--- config.mk ---
export PLATFORM = ihp-sg13g2
export DESIGN_NAME = sqrt_job_driver
export DESIGN_NICKNAME = d
export VERILOG_FILES = /design/src/rtl/sqrt_drv_pkg.sv /design/src/rtl/sqrt_result_check.sv /design/src/rtl/sqrt_job_driver.sv
export SDC_FILE = /design/constraint.sdc
export NUM_CORES = 1
export LEC_CHECK = 0
export ABC_AREA = 1
export BUFFER_PORTS_ARGS = -buffer_cell sg13g2_buf_4
export CORE_ASPECT_RATIO = 1.25
export CORE_MARGIN = 20
export CORE_UTILIZATION = 39
export DETAILED_ROUTE_END_ITERATION = 10
export GPL_ROUTABILITY_DRIVEN = 0
export GPL_TIMING_DRIVEN = 1
export PLACE_DENSITY = 0.76
export SETUP_SLACK_MARGIN = 0.4
export SLEW_MARGIN = 20
export SYNTH_ARGS = -nofsm -noshare
export SYNTH_HDL_FRONTEND = slang
export SYNTH_SLANG_ARGS = --single-unit
--- constraint.sdc ---
create_clock -name clk -period 5.19 [get_ports clk]
set_input_delay 0.519 -clock clk [delete_from_list [all_inputs] [get_ports clk]]
set_output_delay 0.519 -clock clk [all_outputs]
set_load 0.05 [all_outputs]
--- src/rtl/sqrt_drv_pkg.sv ---
// Shared types and defaults for the square-root job driver.
package sqrt_drv_pkg;

  localparam int unsigned DATA_W_DEF  = 32;
  localparam int unsigned TIMEOUT_DEF = 64;
  localparam int unsigned CNT_W_DEF   = 16;

  // Result returned for an aborted job, truncated to the data width at use
  localparam logic [63:0] ERR_RESULT = '1;

  typedef enum logic [1:0] {
    IDLE,
    WAIT_DONE,
    RELEASE,
    OUT
  } state_t;

endpackage

--- src/rtl/sqrt_result_check.sv ---
// Combinational plausibility check of an integer square root:
// bad = !(r*r <= x < (r+1)*(r+1)), products evaluated at 2*DATA_W+2 bits.
// Only present when SQRT_CHECK_EN is defined.
`ifdef SQRT_CHECK_EN
module sqrt_result_check #(
  parameter int unsigned DATA_W = 32
) (
  input  logic [DATA_W-1:0] x,
  input  logic [DATA_W-1:0] r,
  output logic              bad
);

  localparam int unsigned P_W = 2 * DATA_W + 2;

  logic [P_W-1:0] r_ext;
  logic [P_W-1:0] r_inc;
  logic [P_W-1:0] x_ext;
  logic [P_W-1:0] lo_sq;
  logic [P_W-1:0] hi_sq;

  // Bracket x between r^2 and (r+1)^2
  always_comb begin
    r_ext = P_W'(r);
    r_inc = r_ext + P_W'(1);
    x_ext = P_W'(x);
    lo_sq = r_ext * r_ext;
    hi_sq = r_inc * r_inc;
    bad   = !((lo_sq <= x_ext) && (x_ext < hi_sq));
  end

endmodule
`endif

--- src/rtl/sqrt_job_driver.sv ---
// Initiator for a START/DONE/AVAILABLE square-root engine. Takes operands on
// a valid/ready stream, runs one engine job at a time with a DONE watchdog,
// and returns {operand, root} on a valid/ready result stream.
// Optional build macro SQRT_CHECK_EN adds the res_bad output (root checker).
module sqrt_job_driver
  import sqrt_drv_pkg::*;
#(
  parameter int unsigned DATA_W      = DATA_W_DEF,
  parameter int unsigned TIMEOUT_CYC = TIMEOUT_DEF,
  parameter int unsigned CNT_W       = CNT_W_DEF
) (
  input  logic              clk,
  input  logic              rstn,
  input  logic              op_valid,
  output logic              op_ready,
  input  logic [DATA_W-1:0] op_data,
  output logic              eng_start,
  output logic [DATA_W-1:0] eng_in,
  input  logic [DATA_W-1:0] eng_out,
  input  logic              eng_done,
  input  logic              eng_available,
  output logic              res_valid,
  input  logic              res_ready,
  output logic [DATA_W-1:0] res_data,
  output logic [DATA_W-1:0] res_operand,
  output logic              res_err,
`ifdef SQRT_CHECK_EN
  output logic              res_bad,
`endif
  output logic              busy,
  output logic              timeout_err,
  output logic [CNT_W-1:0]  jobs_done
);

  localparam int unsigned WD_W = (TIMEOUT_CYC > 1) ? $clog2(TIMEOUT_CYC) : 1;
  localparam logic [WD_W-1:0] WD_LAST = WD_W'(TIMEOUT_CYC - 1);

  state_t          state;
  logic [WD_W-1:0] watchdog;

  // Accept only when idle and the engine is ready for a fresh START
  assign op_ready = (state == IDLE) && eng_available && !eng_done;
  assign busy     = (state != IDLE);

`ifdef SQRT_CHECK_EN
  logic bad_c;

  sqrt_result_check #(
    .DATA_W (DATA_W)
  ) u_check (
    .x   (res_operand),
    .r   (res_data),
    .bad (bad_c)
  );
`endif

  // Job sequencing FSM with registered outputs
  always_ff @(posedge clk or posedge rstn) begin
    if (rstn) begin
      state       <= IDLE;
      watchdog    <= '0;
      eng_start   <= 1'b0;
      eng_in      <= '0;
      res_valid   <= 1'b0;
      res_data    <= '0;
      res_operand <= '0;
      res_err     <= 1'b0;
      timeout_err <= 1'b0;
      jobs_done   <= '0;
`ifdef SQRT_CHECK_EN
      res_bad     <= 1'b0;
`endif
    end else begin
      case (state)
        IDLE: begin
          if (op_valid && op_ready) begin
            eng_in      <= op_data;
            res_operand <= op_data;
            eng_start   <= 1'b1;
            watchdog    <= '0;
            state       <= WAIT_DONE;
          end
        end
        WAIT_DONE: begin
          // DONE takes priority over a timeout landing on the same cycle
          if (eng_done) begin
            res_data  <= eng_out;
            res_err   <= 1'b0;
            eng_start <= 1'b0;
            state     <= RELEASE;
          end else if (watchdog == WD_LAST) begin
            res_data    <= DATA_W'(ERR_RESULT);
            res_err     <= 1'b1;
            timeout_err <= 1'b1;
            eng_start   <= 1'b0;
            state       <= RELEASE;
          end else begin
            watchdog <= watchdog + WD_W'(1);
          end
        end
        RELEASE: begin
          if (!eng_done && eng_available) begin
            res_valid <= 1'b1;
`ifdef SQRT_CHECK_EN
            res_bad   <= !res_err && bad_c;
`endif
            state     <= OUT;
          end
        end
        OUT: begin
          if (res_ready) begin
            res_valid <= 1'b0;
`ifdef SQRT_CHECK_EN
            res_bad   <= 1'b0;
`endif
            jobs_done <= jobs_done + CNT_W'(1);
            state     <= IDLE;
          end
        end
        default: state <= IDLE;
      endcase
    end
  end

endmodule

==> results.py, run 1 <==
metrics = {
    "place": {
        "post-place-ws_ns": 3.30,
        "place.port_buffers": 187,
        "placed_instance_area_um2": 9660,
        "detailed_place_hpwl_mm": 13.1,
    },
    "floorplan": {
        "design.core.area_um2": 17700,
        "row_count": 39,
        "ioPinCount": 188,
        "die_h_um": 190,
        "number_of_tapcells": 0,
        "die_x_um": 160,
        "die_area_um2": 30500,
        "initial_utilization_pct": 39.9,
    },
    "yosys": {
        "synth_area_leader_cell": "sg13g2_dfrbpq_1",
        "synth.avg_cell_area_um2": 19.0,
        "postSynthRegisterBits": 92,
        "synth_fp_nets": 441,
        "flip_flop_cell_with_the_highest_count_after_synthesis": "sg13g2_dfrbpq_1",
        "synthDistinctLibCells": 21,
        "ys_seq_area_share_pct": 63.9,
        "synth_area_um2": 7060,
        "gate_count_after_technology_mapping": 371,
        "yosys-top-cells-area": "sg13g2_dfrbpq_1, sg13g2_mux2_1, sg13g2_inv_1, sg13g2_a22oi_1, sg13g2_buf_1",
        "ys.warnings.count": 1,
        "yosysTopAreaCellShare_pct": 63.9,
    },
    "pwr": {
        "max-vdd-ir-drop_uv": 5940,
        "power_leakage_nw": 555,
        "cellPowerDensity_nw_per_um2": 339,
    },
    "critical_path": {
        "worst-endpoint-arrival_ns": 1.85,
        "critical_path_peak_fanout": 8,
        "r2r_startpoint": "watchdog[1]",
        "setup.worst_path.class": "flip-flop to flip-flop",
        "setup.reg_to_reg.worst_slack_ns": 3.51,
        "launch_point_of_the_critical_path": "watchdog[1]",
        "regToRegEndpoint": "res_data[5]",
        "endpoint": "res_data[5]",
        "end_kind": "flip-flop",
        "worst_r2r_path_depth": 10,
        "crit_path_start_kind": "flip-flop",
        "worst_ep_required_time_ns": 5.35,
    },
    "flow_run": {
        "max-cap-violations": 0,
    },
    "timing": {
        "finalCritPeriodShare_pct": 32.5,
        "setup-violations-final": 0,
        "post-route-min-period_ns": 1.68,
        "worst_slew_pin_slew_ns": 0.245,
        "grt_setup_unrepaired": "false",
        "max_slew_headroom_at_the_worst_pin_pct": 90.2,
        "slew_violations": 0,
        "hold_fails_final_rpt": 0,
        "setup_slack_ns": 3.51,
        "setup_tns_ns": 0,
        "clock_skew_ns": 0.00523,
        "max_clock_freq_mhz": 594,
        "pins_over_their_fanout_limit": 1,
    },
    "routing": {
        "finalWirelength_mm": 15.4,
        "remaining_drcs": 0,
        "detail_route.vias_per_cell": 5.21,
        "metal2Wirelength_mm": 7.87,
        "route.metal4.wl_um": 20,
        "route.antenna.remaining_nets": 0,
        "wl_per_cell_um": 27.3,
        "drtIter0Drc": 102,
        "dr_total_vias": 2946,
        "metal3WireLength_mm": 7.56,
        "detail_route.first_pass.iterations": 4,
        "dr.max_layer_used": "Metal4",
    },
    "finish": {
        "num_antenna_cells": 0,
        "mostFrequentLayoutCell": "sg13g2_buf_4",
        "stdcell_area_um2": 10400,
        "most-common-layout-cells": "sg13g2_buf_4, sg13g2_dfrbpq_1, sg13g2_inv_1",
        "drive_gt1_share_pct": 37.3,
        "final_nets": 633,
        "syn_to_layout_area_delta_pct": 47.9,
    },
    "clock_network": {
        "tritoncts": "done",
        "post_cts_resize_count": 0,
        "clock_latency_ns": 0.29,
        "htreeDepth": 4,
        "cts_num_sinks": 92,
        "postCtsSetupBuffers": 0,
        "cts_inserted_buffers": 17,
        "cts.hold.buffers_added": 0,
        "cts_buffer_depth": 2,
        "cts_root_buf": "sg13g2_buf_8",
        "path_clk_slew_ns": 0.03,
    },
    "global_routing": {
        "pin_count_of_the_biggest_net_entering_global_routing": 17,
        "grt.total_usage_pct": 6.95,
        "number_of_global_route_vias_before_repair": 3225,
        "grt_first_pass_wirelength_mm": 23.3,
        "gr-total-overflow": 0,
        "antenna_found_initial": 0,
    },
    "status": {
        "failed_checks": "fanout limit",
        "run_status": "finished, violations left",
    },
    "min_path": {
        "hp-class": "flip-flop to flip-flop",
    },
}
==> routing by layer <==
metal	global-route usage [%]	up-vias
Metal5	0	-
Metal4	0	0
Metal3	11.7	8
Metal2	16.6	1340
Metal1	-	1598
==> worst min path at each step <==
stage	cells past startpoint	from	slack [ns]	to
3_5_place_dp	2	res_data[11]	0.28	res_data[11]
5_1_grt	2	res_data[11]	0.30	res_data[11]
4_1_cts	2	res_data[11]	0.29	res_data[11]
3_3_place_gp	2	watchdog[3]	0.28	watchdog[3]
6_report	2	watchdog[2]	0.29	watchdog[2]
2_1_floorplan	2	watchdog[3]	0.26	watchdog[3]
==> critical path, stage by stage (launching register included) <==
cell	delay, ns
sg13g2_dfrbpq_1	0.20
sg13g2_nand3_1	0.13
sg13g2_nor2b_1	0.11
sg13g2_nand3_1	0.12
sg13g2_inv_1	0.07
sg13g2_a21oi_1	0.17
sg13g2_buf_1	0.16
sg13g2_buf_1	0.16
sg13g2_buf_1	0.17
sg13g2_buf_1	0.17
sg13g2_a22oi_1	0.10
==> power by group <==
part | switching, W | internal [W] | total, W
registers | 0.000138 | 0.00134 | 0.00148
logic | 0.000869 | 0.000521 | 0.00139
clock network | 0.000208 | 0.000463 | 0.000671
total | 0.00122 | 0.00233 | 0.00354
==> flip-flops by register name (all words and copies together), names as in the netlist <==
register / cells
timeout_err: 1
watchdog: 6
res_err: 1
jobs_done: 16
res_data: 32
res_operand: 32
res_valid: 1
state: 2
eng_start: 1
==> cell families (layout without fill, tap and decap cells) <==
group	Yosys count	count (layout)	share of synthesized area [%]
xor gates and xnor gates	15	15	3.09
and+or+nand+nor	61	61	7.30
AOI/OAI and AO/OA	43	43	6.46
DFF	92	92	63.9
muxes	32	32	8.23
buffers and inverters	128	322	11.0
==> synthesized netlist by cell type, types with 3 or more instances <==
cell             instances
sg13g2_buf_1            39
sg13g2_nor2_1           15
sg13g2_buf_2             3
sg13g2_xnor2_1          10
sg13g2_nand2_1          20
sg13g2_o21ai_1           3
sg13g2_mux2_1           32
sg13g2_nand3_1           6
sg13g2_inv_1            86
sg13g2_nor3_1            5
sg13g2_nor2b_1           6
sg13g2_a21oi_1           5
sg13g2_a22oi_1          33
sg13g2_xor2_1            5
sg13g2_nand2_2           3
sg13g2_dfrbpq_1         92
==> area by class of cell <==
class / instances / area [um2]
Fill cell: 879 / 7260
Sequential cell: 92 / 4510
Timing Repair Buffer: 215 / 2920
Multi-Input combinational cell: 151 / 1770
Clock buffer: 17 / 749
Inverter: 86 / 468
Clock inverter: 4 / 21.8
==> stage by stage <==
| step | utilization, % | hold WS (ns) | std cells | total power [W] |
|---|---|---|---|---|
| detailed placement | 54.6 | 0.284 | 544 | 0.00289 |
| CTS | 59.0 | 0.293 | 565 | 0.00357 |
| floorplan | - | 0.262 | 371 | 0.00235 |
| finish | 59.0 | 0.293 | 565 | 0.00354 |
| global placement | 54.6 | 0.275 | 544 | 0.00288 |
| global route | 59.0 | 0.305 | 565 | 0.00367 |
No activity file was read; power rests on OpenSTA's default activity.
==> run 2, diff against run 1 <==
PLACE_DENSITY = 0.79   (was 0.76)
clock period = 1.51 ns   (was 5.19 ns; I/O delays follow)
==> results.py, run 2 (synthesis gave the netlist of run 1 again) <==
metrics = {
    "status": {
        "run_status": "finished, violations left",
        "failed_checks": "fanout limit",
    },
    "finish": {
        "num_antenna_cells": 0,
        "stdcell_area_um2": 11000,
        "most-common-layout-cells": "sg13g2_buf_4, sg13g2_inv_1, sg13g2_dfrbpq_1",
        "mostFrequentLayoutCell": "sg13g2_buf_4",
        "finish.utilization_pct": 62.0,
        "biggestRegsByFlops": "res_data: 32 flops, res_operand: 32 flops, jobs_done: 16 flops",
        "syn_to_layout_area_delta_pct": 55.3,
        "final_nets": 664,
        "drive_gt1_share_pct": 42.2,
        "final.fill_count": 846,
    },
    "critical_path": {
        "worst_r2r_path_depth": 10,
        "critical_path_peak_fanout": 3,
        "worst-endpoint-arrival_ns": 1.35,
        "critical_path.slowest_cell": "sg13g2_dfrbpq_2",
        "end_kind": "flip-flop",
        "regToRegEndpoint": "jobs_done[15]",
        "r2r_startpoint": "jobs_done[1]",
        "cp_cell_sequence": "nand2_2 > nor2_2 > nand4_1 > nor3_2 > nand3_1 > buf_4 > nor2_1 > nand3_1 > nand2_1 > nand2_1",
        "worst_ep_required_time_ns": 1.68,
        "setup.reg_to_reg.worst_slack_ns": 0.34,
        "launch_point_of_the_critical_path": "jobs_done[1]",
        "setup.worst_path.class": "flip-flop to flip-flop",
        "delay_contributed_by_the_slowest_stage_of_the_critical_path_ns": 0.19,
        "crit_path_start_kind": "flip-flop",
    },
    "global_routing": {
        "number_of_global_route_vias_before_repair": 3329,
        "gr-total-overflow": 0,
        "antenna_found_initial": 0,
        "pin_count_of_the_biggest_net_entering_global_routing": 17,
        "grt_first_pass_wirelength_mm": 25.0,
        "grt.total_usage_pct": 7.38,
    },
    "pwr": {
        "max-vdd-ir-drop_uv": 45200,
        "portion_of_total_power_attributed_to_the_clock_network_pct": 19.2,
        "power.net_switching_w": 0.00427,
        "p_total_w": 0.0125,
        "cellPowerDensity_nw_per_um2": 1140,
        "seqPwrFrac_pct": 40.8,
        "power_leakage_nw": 533,
        "intPower_w": 0.00822,
        "p_comb_share_pct": 40.0,
        "switching_fraction_pct": 34.2,
    },
    "timing": {
        "finalCritPeriodShare_pct": 77.8,
        "slew_violations": 0,
        "max_slew_headroom_at_the_worst_pin_pct": 90.5,
        "grt_setup_unrepaired": "true",
        "setup_tns_ns": 0,
        "setup-violations-final": 0,
        "clock_skew_ns": 0.00385,
        "hold_fails_final_rpt": 0,
        "worst_slew_pin_slew_ns": 0.238,
        "max_clock_freq_mhz": 851,
        "post-route-min-period_ns": 1.17,
        "pins_over_their_fanout_limit": 1,
    },
    "clock_network": {
        "htreeDepth": 4,
        "tritoncts": "done",
        "path_clk_slew_ns": 0.03,
        "cts_buffer_depth": 2,
        "cts_inserted_buffers": 17,
        "cts_root_buf": "sg13g2_buf_8",
        "cts.hold.buffers_added": 0,
        "cts_num_sinks": 92,
        "clock_latency_ns": 0.29,
    },
    "floorplan": {
        "ioPinCount": 188,
        "die_area_um2": 30500,
        "design.core.area_um2": 17700,
        "initial_utilization_pct": 39.9,
        "number_of_tapcells": 0,
        "row_count": 39,
        "die_h_um": 190,
        "die_x_um": 160,
    },
    "routing": {
        "detail_route.first_pass.iterations": 4,
        "drtIter0Drc": 196,
        "remaining_drcs": 0,
        "detail_route.vias_per_cell": 5.03,
        "finalWirelength_mm": 16.7,
        "wl_per_cell_um": 27.5,
        "dr_total_vias": 3053,
        "route.antenna.remaining_nets": 0,
    },
    "min_path": {
        "worst_hold_path.endpoint": "timeout_err",
        "hp-class": "input port to flip-flop",
        "min_delay_path_depth": 2,
        "hp-start": "eng_done",
    },
    "flow_run": {
        "max-cap-violations": 0,
    },
    "place": {
        "detailed_place_hpwl_mm": 13.7,
        "place.port_buffers": 187,
        "placed_instance_area_um2": 9790,
    },
}
## run 2: cell types whose count changed in the layout (fill, tap and decap cells not counted), sizes merged
cell and delta:
buf +42
## run 2: metrics by stage
stage	worst slack, ns	hold WS, ns	instances
5_1_grt	0.233	0.0110	607
3_5_place_dp	0.177	0.280	552
3_3_place_gp	0.239	0.275	552
2_1_floorplan	0.256	0.232	371
4_1_cts	0.306	0.00973	602
6_report	0.336	0.0238	607
## run 2: worst max-delay path: cells and delay by family (launching register included)
| kind | cells | cell delay (ns) |
|---|---|---|
| flip-flops | 1 | 0.19 |
| buffers and inverters | 1 | 0.10 |
| AND/OR/NAND/NOR | 9 | 0.77 |
## run 2: power by group through the flow
stage                     logic, W  clock network, W  registers [W]
final                      0.00500           0.00240        0.00510
after detailed placement   0.00487                 0        0.00515
after floorplan            0.00170                 0        0.00641
after global placement     0.00483                 0        0.00511
after CTS                  0.00498           0.00245        0.00511
after global routing       0.00523           0.00254        0.00519
## run 2: worst max-delay path by stage
stage	to	slack, ns	cells past startpoint
floorplan	jobs_done[15]	0.26	9
global placement	res_data[15]	0.24	7
detailed placement	jobs_done[15]	0.18	8
CTS	jobs_done[15]	0.31	9
global route	jobs_done[15]	0.23	9
finish	jobs_done[15]	0.34	10
## run 2: final cells by class
| cell class | instances | area (um2) | area share [%] |
|---|---|---|---|
| Timing Repair Buffer | 246 | 3260 | 29.8 |
| Clock buffer | 28 | 829 | 7.56 |
| Multi-Input combinational cell | 151 | 1850 | 16.8 |
| Sequential cell | 92 | 4520 | 41.2 |
| Clock inverter | 4 | 21.8 | 0.199 |
| Inverter | 86 | 483 | 4.40 |
## run 2: timing repair
action,in CTS,in global routing
hold endpoints to repair,0,0
setup buffers,18,5
gates resized for setup,10,20
endpoints found under the setup margin,64,64
pin swaps,11,12
## run 2: layer usage
| metal | GRT usage [%] | routed length [um] | vias to the layer above |
|---|---|---|---|
| Metal1 | - | - | 1681 |
| Metal2 | 20.4 | 10200 | 1349 |
| Metal3 | 10.4 | 6470 | 23 |
| Metal4 | 0 | 74 | 0 |
| Metal5 | 0 | 0 | - |
==> run 3, diff against run 2 <==
ABC_AREA = 0   (was 1)
PLACE_DENSITY = 0.76   (was 0.79)
clock period = 1.2 ns   (was 1.51 ns; I/O delays follow)
==> results.py, run 3 <==
metrics = {
    "timing": {
        "slew_violations": 0,
        "hold_fails_final_rpt": 0,
        "finalCritPeriodShare_pct": 91.0,
        "pins_over_their_fanout_limit": 1,
        "setup_slack_ns": 0.108,
        "setup_tns_ns": 0,
        "clock_skew_ns": 0.00705,
        "post-route-min-period_ns": 1.09,
        "grt_setup_unrepaired": "true",
        "max_clock_freq_mhz": 916,
        "worst_slew_pin_slew_ns": 0.232,
        "setup-violations-final": 0,
        "max_slew_headroom_at_the_worst_pin_pct": 90.7,
    },
    "yosys": {
        "synth_commonest_cells": "sg13g2_dfrbpq_1, sg13g2_inv_1, sg13g2_buf_1, sg13g2_mux2_1, sg13g2_a22oi_1",
        "yosysTopAreaCellShare_pct": 63.1,
        "synth.avg_cell_area_um2": 20.2,
        "gate_count_after_technology_mapping": 354,
        "synth_most_common_cell": "sg13g2_dfrbpq_1",
        "ys.warnings.count": 1,
        "flip_flop_cell_with_the_highest_count_after_synthesis": "sg13g2_dfrbpq_1",
        "yosys-top-cells-area": "sg13g2_dfrbpq_1, sg13g2_mux2_1, sg13g2_inv_1, sg13g2_a22oi_1, sg13g2_buf_1",
        "synth_area_leader_cell": "sg13g2_dfrbpq_1",
        "synth_fp_nets": 424,
        "synth_area_um2": 7140,
        "postSynthRegisterBits": 92,
        "synthDistinctLibCells": 30,
        "ys_seq_area_share_pct": 63.1,
    },
    "critical_path": {
        "end_kind": "flip-flop",
        "critical_path.slowest_cell": "sg13g2_dfrbpq_2",
        "delay_contributed_by_the_slowest_stage_of_the_critical_path_ns": 0.21,
        "cp_cell_sequence": "or2_2 > nor3_2 > buf_1 > buf_2 > buf_2 > buf_1 > buf_2 > nor3_2",
        "r2r_startpoint": "state[1]",
        "critPathMostFrequentCell": "sg13g2_buf_2",
        "worst_ep_required_time_ns": 1.38,
        "setup.worst_path.class": "flip-flop to flip-flop",
        "worst-endpoint-arrival_ns": 1.27,
        "crit_path_start_kind": "flip-flop",
        "launch_point_of_the_critical_path": "state[1]",
        "critical_path_peak_fanout": 6,
    },
    "finish": {
        "most-common-layout-cells": "sg13g2_buf_4, sg13g2_buf_8, sg13g2_inv_1",
        "mostFrequentLayoutCell": "sg13g2_buf_4",
        "syn_to_layout_area_delta_pct": 81.4,
        "drive_gt1_share_pct": 46.9,
        "area_taken_by_multi_input_logic_gates_um2": 1930,
        "final_nets": 726,
        "sequential_cell_area_um2": 4580,
        "num_antenna_cells": 0,
        "final_cells": 669,
        "biggestRegsByFlops": "res_data: 32 flops, res_operand: 32 flops, jobs_done: 16 flops",
        "final.fill_count": 664,
    },
    "clock_network": {
        "cts_buffer_depth": 2,
        "path_clk_slew_ns": 0.03,
        "tritoncts": "done",
        "cts_inserted_buffers": 17,
        "cts_root_buf": "sg13g2_buf_8",
        "cts_num_sinks": 92,
        "clock_latency_ns": 0.29,
        "htreeDepth": 4,
    },
    "routing": {
        "dr_total_vias": 3373,
        "remaining_drcs": 0,
        "finalWirelength_mm": 18.7,
        "detail_route.vias_per_cell": 5.04,
        "wl_per_cell_um": 28.0,
        "route.antenna.remaining_nets": 0,
        "detail_route.first_pass.iterations": 4,
        "drtIter0Drc": 161,
    },
    "flow_run": {
        "max-cap-violations": 0,
    },
    "pwr": {
        "seqPwrFrac_pct": 39.1,
        "power_leakage_nw": 479,
        "p_total_w": 0.0168,
        "intPower_w": 0.0113,
        "max-vdd-ir-drop_uv": 16200,
        "power.net_switching_w": 0.00549,
        "cellPowerDensity_nw_per_um2": 1300,
        "switching_fraction_pct": 32.7,
        "portion_of_total_power_attributed_to_the_clock_network_pct": 18.1,
        "p_comb_share_pct": 42.8,
    },
    "place": {
        "place.port_buffers": 187,
        "place_inst": 538,
        "detailed_place_hpwl_mm": 13.4,
        "post-place-ws_ns": 0.0454,
    },
    "floorplan": {
        "die_area_um2": 30800,
        "number_of_tapcells": 0,
        "die_h_um": 191,
        "design.core.area_um2": 17800,
        "initial_utilization_pct": 40.2,
        "row_count": 39,
        "die_x_um": 161,
        "ioPinCount": 188,
    },
    "status": {
        "failed_checks": "fanout limit",
        "run_status": "finished, violations left",
    },
    "min_path": {
        "hp-class": "input port to flip-flop",
        "hp-start": "eng_out[13]",
    },
    "global_routing": {
        "grt_first_pass_wirelength_mm": 25.9,
        "gr-total-overflow": 0,
        "number_of_global_route_vias_before_repair": 3404,
        "antenna_found_initial": 0,
        "grt.total_usage_pct": 7.65,
        "pin_count_of_the_biggest_net_entering_global_routing": 17,
    },
}
[run 3: cell types whose count changed in the layout (fill, tap and decap cells not counted), sizes merged, moves of 3 or more]
| cell | previous run | this run |
|---|---|---|
| and4 | 0 | 3 |
| buf | 274 | 310 |
| dlygate4sd3 | 0 | 45 |
| inv | 90 | 77 |
| mux2 | 32 | 35 |
| nand2 | 23 | 9 |
| nand2b | 0 | 3 |
| nand4 | 1 | 7 |
| nor2 | 17 | 7 |
| nor2b | 6 | 2 |
| nor3 | 7 | 3 |
| xnor2 | 10 | 13 |
[run 3: power by group through the flow]
| stage | Sequential [W] | Clock, W | Combinational [W] |
|---|---|---|---|
| detailed placement | 0.00637 | 0 | 0.00592 |
| CTS | 0.00634 | 0.00309 | 0.00627 |
| finish | 0.00657 | 0.00304 | 0.00718 |
| floorplan | 0.00792 | 0 | 0.00210 |
| global route | 0.00669 | 0.00322 | 0.00747 |
| global placement | 0.00635 | 0 | 0.00587 |
[run 3: critical path, delay by kind of cell (launching register included)]
| family | cells | cell delay, ns |
|---|---|---|
| buffers and inverters | 5 | 0.40 |
| AND/OR/NAND/NOR | 3 | 0.38 |
| flip-flops | 1 | 0.21 |
[run 3: logic make-up (layout without fill, tap and decap cells)]
kind of cell / count (synthesis) / count (layout) / share of synthesized area [%]
AOI/OAI and AO/OA: 44 / 44 / 6.59
xor gates and xnor gates: 17 / 17 / 3.46
DFF: 92 / 92 / 63.1
muxes: 35 / 35 / 8.89
and+or+nand+nor: 49 / 49 / 6.89
buffers and inverters: 117 / 432 / 11.1
[run 3: layer usage]
metal   routed length, um  up-vias  GRT usage, %
Metal5                  7        -             0
Metal4                271        2             0
Metal3               7430       60          11.2
Metal2              11000     1490          20.5
Metal1                  -     1821             -
[run 3: cell type report]
class / count / share of cell area [%]
timing repair buffer: 327 / 40.1
sequential: 92 / 35.3
multi-input combinational: 145 / 14.9
clock buffer: 28 / 6.40
inverter: 73 / 3.12
clock inverter: 4 / 0.168
[run 3: worst paths after layout]
check	slack (ns)	depth (start not counted)	end
min in group asynchronous	0.06	2	res_operand[19]
hold reg to reg	0.28	1	jobs_done[7]
hold / removal	0.008	3	res_data[13]
max in group asynchronous	0.65	5	res_data[21]
setup / recovery	0.11	8	watchdog[4]
setup reg to reg	0.11	8	watchdog[4]
[run 3: stage by stage]
step	utilization, %	cell area [um2]	hold WS, ns
6_report	72.9	13000	0.00765
5_1_grt	72.9	13000	0.00457
4_1_cts	67.4	12000	0.000294
3_5_place_dp	55.9	9930	0.275
3_3_place_gp	55.9	9920	0.275
2_1_floorplan	-	7360	0.227
[run 3: timing repair]
action,CTS,global route
endpoints found under the setup margin,94,145
gates resized for setup,47,106
hold endpoints to repair,32,13
hold buffers,32,13
pin swaps,22,19
setup buffers,38,16
